## src/rtl/primitive_window_fetch.sv

```systemverilog
// Primitive window fetch: reads primitive records [start,end) from a
// synchronous RAM and returns them in windows of up to UNIT_SIZE records.
// Ports:
//   clk/reset       - clock and asynchronous active-high reset
//   abort           - restart strobe, discards the current query
//   query_*         - {start, end} query handshake (end exclusive)
//   mem_rd/addr     - RAM read request; mem_data returns one cycle later
//   win_*           - window handshake with per-slot mask and last flag
module primitive_window_fetch #(
  parameter int UNIT_SIZE   = 4,
  parameter int INDEX_WIDTH = 8,
  parameter int PRIM_WIDTH  = 128
) (
  input  logic                            clk,
  input  logic                            reset,
  input  logic                            abort,
  input  logic                            query_valid,
  input  logic [INDEX_WIDTH-1:0]          query_start,
  input  logic [INDEX_WIDTH-1:0]          query_end,
  output logic                            query_ready,
  output logic                            mem_rd,
  output logic [INDEX_WIDTH-1:0]          mem_addr,
  input  logic [PRIM_WIDTH-1:0]           mem_data,
  output logic                            win_valid,
  input  logic                            win_ready,
  output logic [UNIT_SIZE*PRIM_WIDTH-1:0] win_data,
  output logic [UNIT_SIZE-1:0]            win_mask,
  output logic                            win_last
);

  localparam int IW = INDEX_WIDTH;
  localparam int PW = PRIM_WIDTH;
  localparam int CW = INDEX_WIDTH + 1;
  localparam logic [CW-1:0] USZ = CW'(UNIT_SIZE);

  typedef enum logic [1:0] {
    IDLE,
    READ,
    DRAIN,
    PRESENT
  } state_t;

  function automatic logic [CW-1:0] chunk(input logic [CW-1:0] r);
    return (r > USZ) ? USZ : r;
  endfunction

  state_t                    state_q, state_d;
  logic [IW-1:0]             base_q, base_d;
  logic [CW-1:0]             rem_q, rem_d;
  logic [CW-1:0]             n_q, n_d;
  logic [CW-1:0]             k_q, k_d;
  logic                      cap_vld_q, cap_vld_d;
  logic [CW-1:0]             cap_slot_q, cap_slot_d;
  logic [UNIT_SIZE*PW-1:0]   data_q, data_d;
  logic [UNIT_SIZE-1:0]      mask_q, mask_d;

  logic [CW-1:0] q_rem;
  logic [CW-1:0] rem_next;

  // Remaining count is computed one bit wider so a full-range
  // query cannot wrap to zero.
  assign q_rem = (query_end > query_start)
               ? ({1'b0, query_end} - {1'b0, query_start})
               : '0;
  assign rem_next = rem_q - n_q;

  assign query_ready = (state_q == IDLE) && !abort;
  assign mem_rd      = (state_q == READ) && !abort;
  assign mem_addr    = (state_q == READ) ? base_q + k_q[IW-1:0] : '0;
  assign win_valid   = (state_q == PRESENT);
  assign win_last    = (state_q == PRESENT) && (rem_next == '0);
  assign win_data    = data_q;
  assign win_mask    = mask_q;

  always_comb begin
    state_d    = state_q;
    base_d     = base_q;
    rem_d      = rem_q;
    n_d        = n_q;
    k_d        = k_q;
    cap_vld_d  = 1'b0;
    cap_slot_d = k_q;
    data_d     = data_q;
    mask_d     = mask_q;

    // Read data lands one cycle after the request that fetched it.
    if (cap_vld_q) begin
      for (int s = 0; s < UNIT_SIZE; s++) begin
        if (cap_slot_q == CW'(s)) begin
          data_d[s*PW +: PW] = mem_data;
          mask_d[s]          = 1'b1;
        end
      end
    end

    unique case (state_q)
      IDLE: begin
        if (query_valid) begin
          base_d  = query_start;
          rem_d   = q_rem;
          n_d     = chunk(q_rem);
          k_d     = '0;
          data_d  = '0;
          mask_d  = '0;
          state_d = (q_rem == '0) ? PRESENT : READ;
        end
      end
      READ: begin
        cap_vld_d  = 1'b1;
        cap_slot_d = k_q;
        k_d        = k_q + 1'b1;
        if (k_q == n_q - 1'b1) state_d = DRAIN;
      end
      DRAIN: begin
        state_d = PRESENT;
      end
      PRESENT: begin
        if (win_ready) begin
          base_d  = base_q + n_q[IW-1:0];
          rem_d   = rem_next;
          n_d     = chunk(rem_next);
          k_d     = '0;
          data_d  = '0;
          mask_d  = '0;
          state_d = (rem_next != '0) ? READ : IDLE;
        end
      end
    endcase

    // Abort wins over every other transition, including an in-flight
    // capture and a window handshake in the same cycle.
    if (abort) begin
      state_d   = IDLE;
      cap_vld_d = 1'b0;
      data_d    = '0;
      mask_d    = '0;
    end
  end

  always_ff @(posedge clk or posedge reset) begin
    if (reset) begin
      state_q    <= IDLE;
      base_q     <= '0;
      rem_q      <= '0;
      n_q        <= '0;
      k_q        <= '0;
      cap_vld_q  <= 1'b0;
      cap_slot_q <= '0;
      data_q     <= '0;
      mask_q     <= '0;
    end else begin
      state_q    <= state_d;
      base_q     <= base_d;
      rem_q      <= rem_d;
      n_q        <= n_d;
      k_q        <= k_d;
      cap_vld_q  <= cap_vld_d;
      cap_slot_q <= cap_slot_d;
      data_q     <= data_d;
      mask_q     <= mask_d;
    end
  end

endmodule

```

## config.mk

```make
export PLATFORM = asap7
export DESIGN_NAME = primitive_window_fetch
export DESIGN_NICKNAME = d
export VERILOG_FILES = /design/src/rtl/primitive_window_fetch.sv
export SDC_FILE = /design/constraint.sdc
export NUM_CORES = 2
export LEC_CHECK = 0
export BUFFER_PORTS_ARGS = -buffer_cell BUFx2_ASAP7_75t_R
export CAP_MARGIN = 10
export CORE_ASPECT_RATIO = 0.7
export CORE_MARGIN = 1
export CORE_UTILIZATION = 60
export CORNER = BC
export CTS_CLUSTER_SIZE = 20
export DETAILED_ROUTE_END_ITERATION = 10
export PLACE_DENSITY = 0.93
export SLEW_MARGIN = 5
export SYNTH_ARGS = -nofsm -noshare
export SYNTH_HDL_FRONTEND = slang
export SYNTH_SLANG_ARGS = --single-unit
```

## constraint.sdc

```tcl
# times in ps, capacitances in fF
create_clock -name clk -period 1830 [get_ports clk]
set_clock_uncertainty 10 [all_clocks]
set_input_delay 91.5 -clock clk [delete_from_list [all_inputs] [get_ports clk]]
set_output_delay 91.5 -clock clk [all_outputs]
set_load 0.5 [all_outputs]
```

==> run_results.csv <==
group,metric,value,unit
timing,final.min_clock_period,638,ps
timing,post-route-worst-setup-slack,1192,ps
layout,layout.cells.non_filler,3881,
clocking,insertion_delay,83,ps
power,power.share.sequential,35.2,%
placement,dpl_worst_slack,1299,ps
clocking,post_cts_hold_buffer_count,0,
route,post_drt_via_cell_ratio,7.74,
clocking,cts_sinks,557,
logic_synthesis,synth.yosys.seq_area_share,54.8,%
die,io_pins,677,
logic_synthesis,yosysTopAreaCellShare,54.8,%
logic_synthesis,yosys-top-cells-area,"DFFASRHQNx1, OA211x2, NAND2x1",
power,total_power,0.00107,W
setup_path,type_of_the_worst_setup_path,"flip-flop to flip-flop",
route,drt_drc_violations_left,0,
timing,finalHoldViolations,0,
timing,slew_headroom,12.4,%
setup_path,timing.rr.end,"win_data[95]$_DFF_PP0_",
timing,tightest_slew,280,ps
setup_path,reg_to_reg_start,"state_q[1]$_DFFE_PP0P_",
logic_synthesis,syn_area,385,sq um
setup_path,r2r_slack,1192,ps
logic_synthesis,yosysMostFrequentCell,"INVx1",
logic_synthesis,post_synthesis_mean_instance_area,0.148,sq um
power,leakagePower,224,nW
setup_path,ff2ff_path_depth,8,
clocking,htree_num_levels,1,
route,wirelength_routed,10.1,mm
power,p_int,0.000670,W
placement,routability_congestion_estimate_from_global_placement,0.598,
logic_synthesis,most_instantiated_flip_flop_cell_in_the_synthesis_netlist,"DFFASRHQNx1",
placement,io_buffers,676,
logic_synthesis,async_reset_ff_share,100,%
route,post_detailed_route_wirelength_per_cell,2.61,um
setup_path,worst-endpoint-required,1890,ps
clocking,clkSlewWorstSetupHoldPaths,15,ps
timing,setup_viol,0,
worst_hold_path,hold_path.class,"primary input to flip-flop",
logic_synthesis,yosys_register_bits,557,
route,drt.antenna.violating_nets,0,
placement,placed_cell_area,452,sq um
power,powerDensity,2310,nW/um^2
die,num_rows,78,
route,detail_route.first_pass.iterations,4,
power,vdd_ir_drop_max,1.20,mV
route,vias,30000,
power,p_clk_share,28.8,%
global_route,grt_max_degree,199,
route,m2Wirelength,2.77,mm
layout,fraction_of_layout_instances_using_a_drive_strength_above_1,36.5,%
logic_synthesis,synth_cell_types,42,
worst_hold_path,hold-path-endpoint,"base_q[5]$_DFFE_PP0P_",
status,status,"finished clean",
global_route,vias_in_the_first_global_route,25700,
clocking,number_of_buffers_created_by_cts,31,
die,die_outline_height,23.2,um
global_route,grt_pass1_wl,15.0,mm
timing,drv_slew,0,
worst_hold_path,whs_path_depth,3,
placement,dp_hpwl,7.20,mm
layout,syn2layout_area_growth,20.3,%
die,die-area,749,sq um
route,dr.first_iter.drc_count,1226,
global_route,grt_remaining_overflow,0,
clocking,cts_setup_buffers,0,
logic_synthesis,yosys_warnings,1,
timing,final_critical_path_share_of_the_clock_period,34.8,%
logic_synthesis,gate_count_post_synth,2598,
power,comb_power_share,36.1,%
clocking,cts_tree,"done",
setup_path,cp-start-kind,"flip-flop",
timing,max_freq,1570,MHz
setup_path,worst_setup_path_end_kind,"flip-flop",
route,m3_wl_post_dr,4.86,mm
timing,rsz0062_at_grt,"false",
global_route,grt_usage,15.6,%
setup_path,worstSetupStartpoint,"state_q[1]$_DFFE_PP0P_",
timing,final.setup.tns,0,ps
setup_path,cp_max_fo,117,
route,routed-wl-m4,1.86,mm
clocking,cts_resized,0,
die,die_w,32.3,um
die,start_util,60.5,%
clocking,clk_root_buffer_cell,"BUFx8",
logic_synthesis,synth_top_area_cell,"DFFASRHQNx1",
worst_hold_path,beginning_of_the_worst_hold_path,"query_start[5]",
setup_path,critical_path_arrival,698,ps
logic_synthesis,ys_top_cells_by_count,"INVx1, DFFASRHQNx1, OA211x2, NAND2x1, BUFx2",
clocking,max-clock-path-buffers,3,
placement,placed_instance_count,3842,
layout,design_area,464,sq um
power,netSwitchingFraction,37.4,%
layout,nNetsFinal,3842,
run,max-cap-violations,0,
layout,fill_cells,2673,
layout,antenna_cells_inserted,0,
die,floorplan.core_area,637,sq um
power,power.net_switching,0.000401,W
metal layers:
layer | vias up | share of wire (%) | GRT usage (%)
M7 | - | 0 | 0
M6 | 2 | 0.059 | 0
M5 | 8 | 6.3 | 4.37
M4 | 650 | 18 | 5.82
M3 | 3507 | 48 | 31.6
M2 | 15900 | 27 | 35.5
M1 | 10000 | - | -
cell usage in the layout, fill, tap and decap left out, drive strengths merged, types with 7 or more instances in the layout:
cell type / instances
BUF: 732
INV: 565
DFFASRHQN: 557
TIEHI: 557
OA211: 517
NAND2: 397
AO21: 156
AND2: 30
XNOR2: 23
AND3: 15
OA21: 13
AOI21: 12
NOR2: 11
AND4: 11
OR3: 10
OAI21: 10
FA: 10
AOI22: 7
stage by stage:
step / utilization, % / hold WS, ps
after floorplan: - / 28.3
after global placement: 70.9 / 29.6
after detailed placement: 71.0 / 29.8
after CTS: 72.6 / 13.2
after global routing: 72.8 / 13.5
final: 72.8 / 15.8
worst max-delay path: stages (launching register included):
cell,delay (ps)
DFFASRHQNx1,71
OR2x2,47
INVx2,54
AOI21x1,43
BUFx10,35
AND2x6,31
BUFx16f,31
BUFx3,66
OA211x2,77
sequential cells by signal (all words and copies together) (netlist names):
| signal | flops |
|---|---|
| cap_vld_q | 1 |
| cap_slot_d | 9 |
| win_mask | 4 |
| cap_slot_q | 9 |
| rem_q | 9 |
| win_data | 512 |
| base_q | 8 |
| state_q | 2 |
| n_q | 3 |
cell families (layout without fill, tap and decap cells):
group | Yosys count | after routing | share of synthesized area, %
AO/OA/AOI/OAI | 745 | 745 | 21.8
other | 1 | 557 | 0.0114
buffers and inverters | 767 | 1298 | 10.4
XOR/XNOR | 26 | 26 | 1.09
adder cells (fa/ha/maj) | 11 | 11 | 0.564
AND/OR/NAND/NOR | 491 | 491 | 11.3
flip-flops | 557 | 557 | 54.8
how the worst max path moves through the flow:
stage / end / slack [ps] / cells past startpoint
floorplan: base_q[0]$_DFFE_PP0P_ / 655 / 1
global placement: win_data[483]$_DFF_PP0_ / 1282 / 6
detailed placement: win_data[483]$_DFF_PP0_ / 1299 / 7
CTS: win_data[95]$_DFF_PP0_ / 1289 / 7
global route: win_data[95]$_DFF_PP0_ / 1212 / 8
finish: win_data[95]$_DFF_PP0_ / 1192 / 8
layout make-up:
| cell class | count | area [sq um] | area share (%) |
|---|---|---|---|
| clock buffer | 34 | 9.72 | 2.10 |
| tie | 557 | 24.4 | 5.25 |
| clock inverter | 1 | 0.437 | 0.0943 |
| timing repair buffer | 698 | 53.1 | 11.5 |
| sequential | 557 | 211 | 45.5 |
| tap | 196 | 5.72 | 1.23 |
| multi-input combinational | 1273 | 134 | 29.0 |
| inverter | 565 | 24.8 | 5.34 |
power groups by stage:
stage / Sequential, W / Clock (W) / Combinational (W)
2_1_floorplan: 0.000377 / 0 / 0.000301
5_1_grt: 0.000379 / 0.000320 / 0.000401
3_5_place_dp: 0.000383 / 0 / 0.000376
6_report: 0.000377 / 0.000308 / 0.000386
4_1_cts: 0.000377 / 0.000307 / 0.000378
3_3_place_gp: 0.000382 / 0 / 0.000370
(Power assumes the default switching activity.)
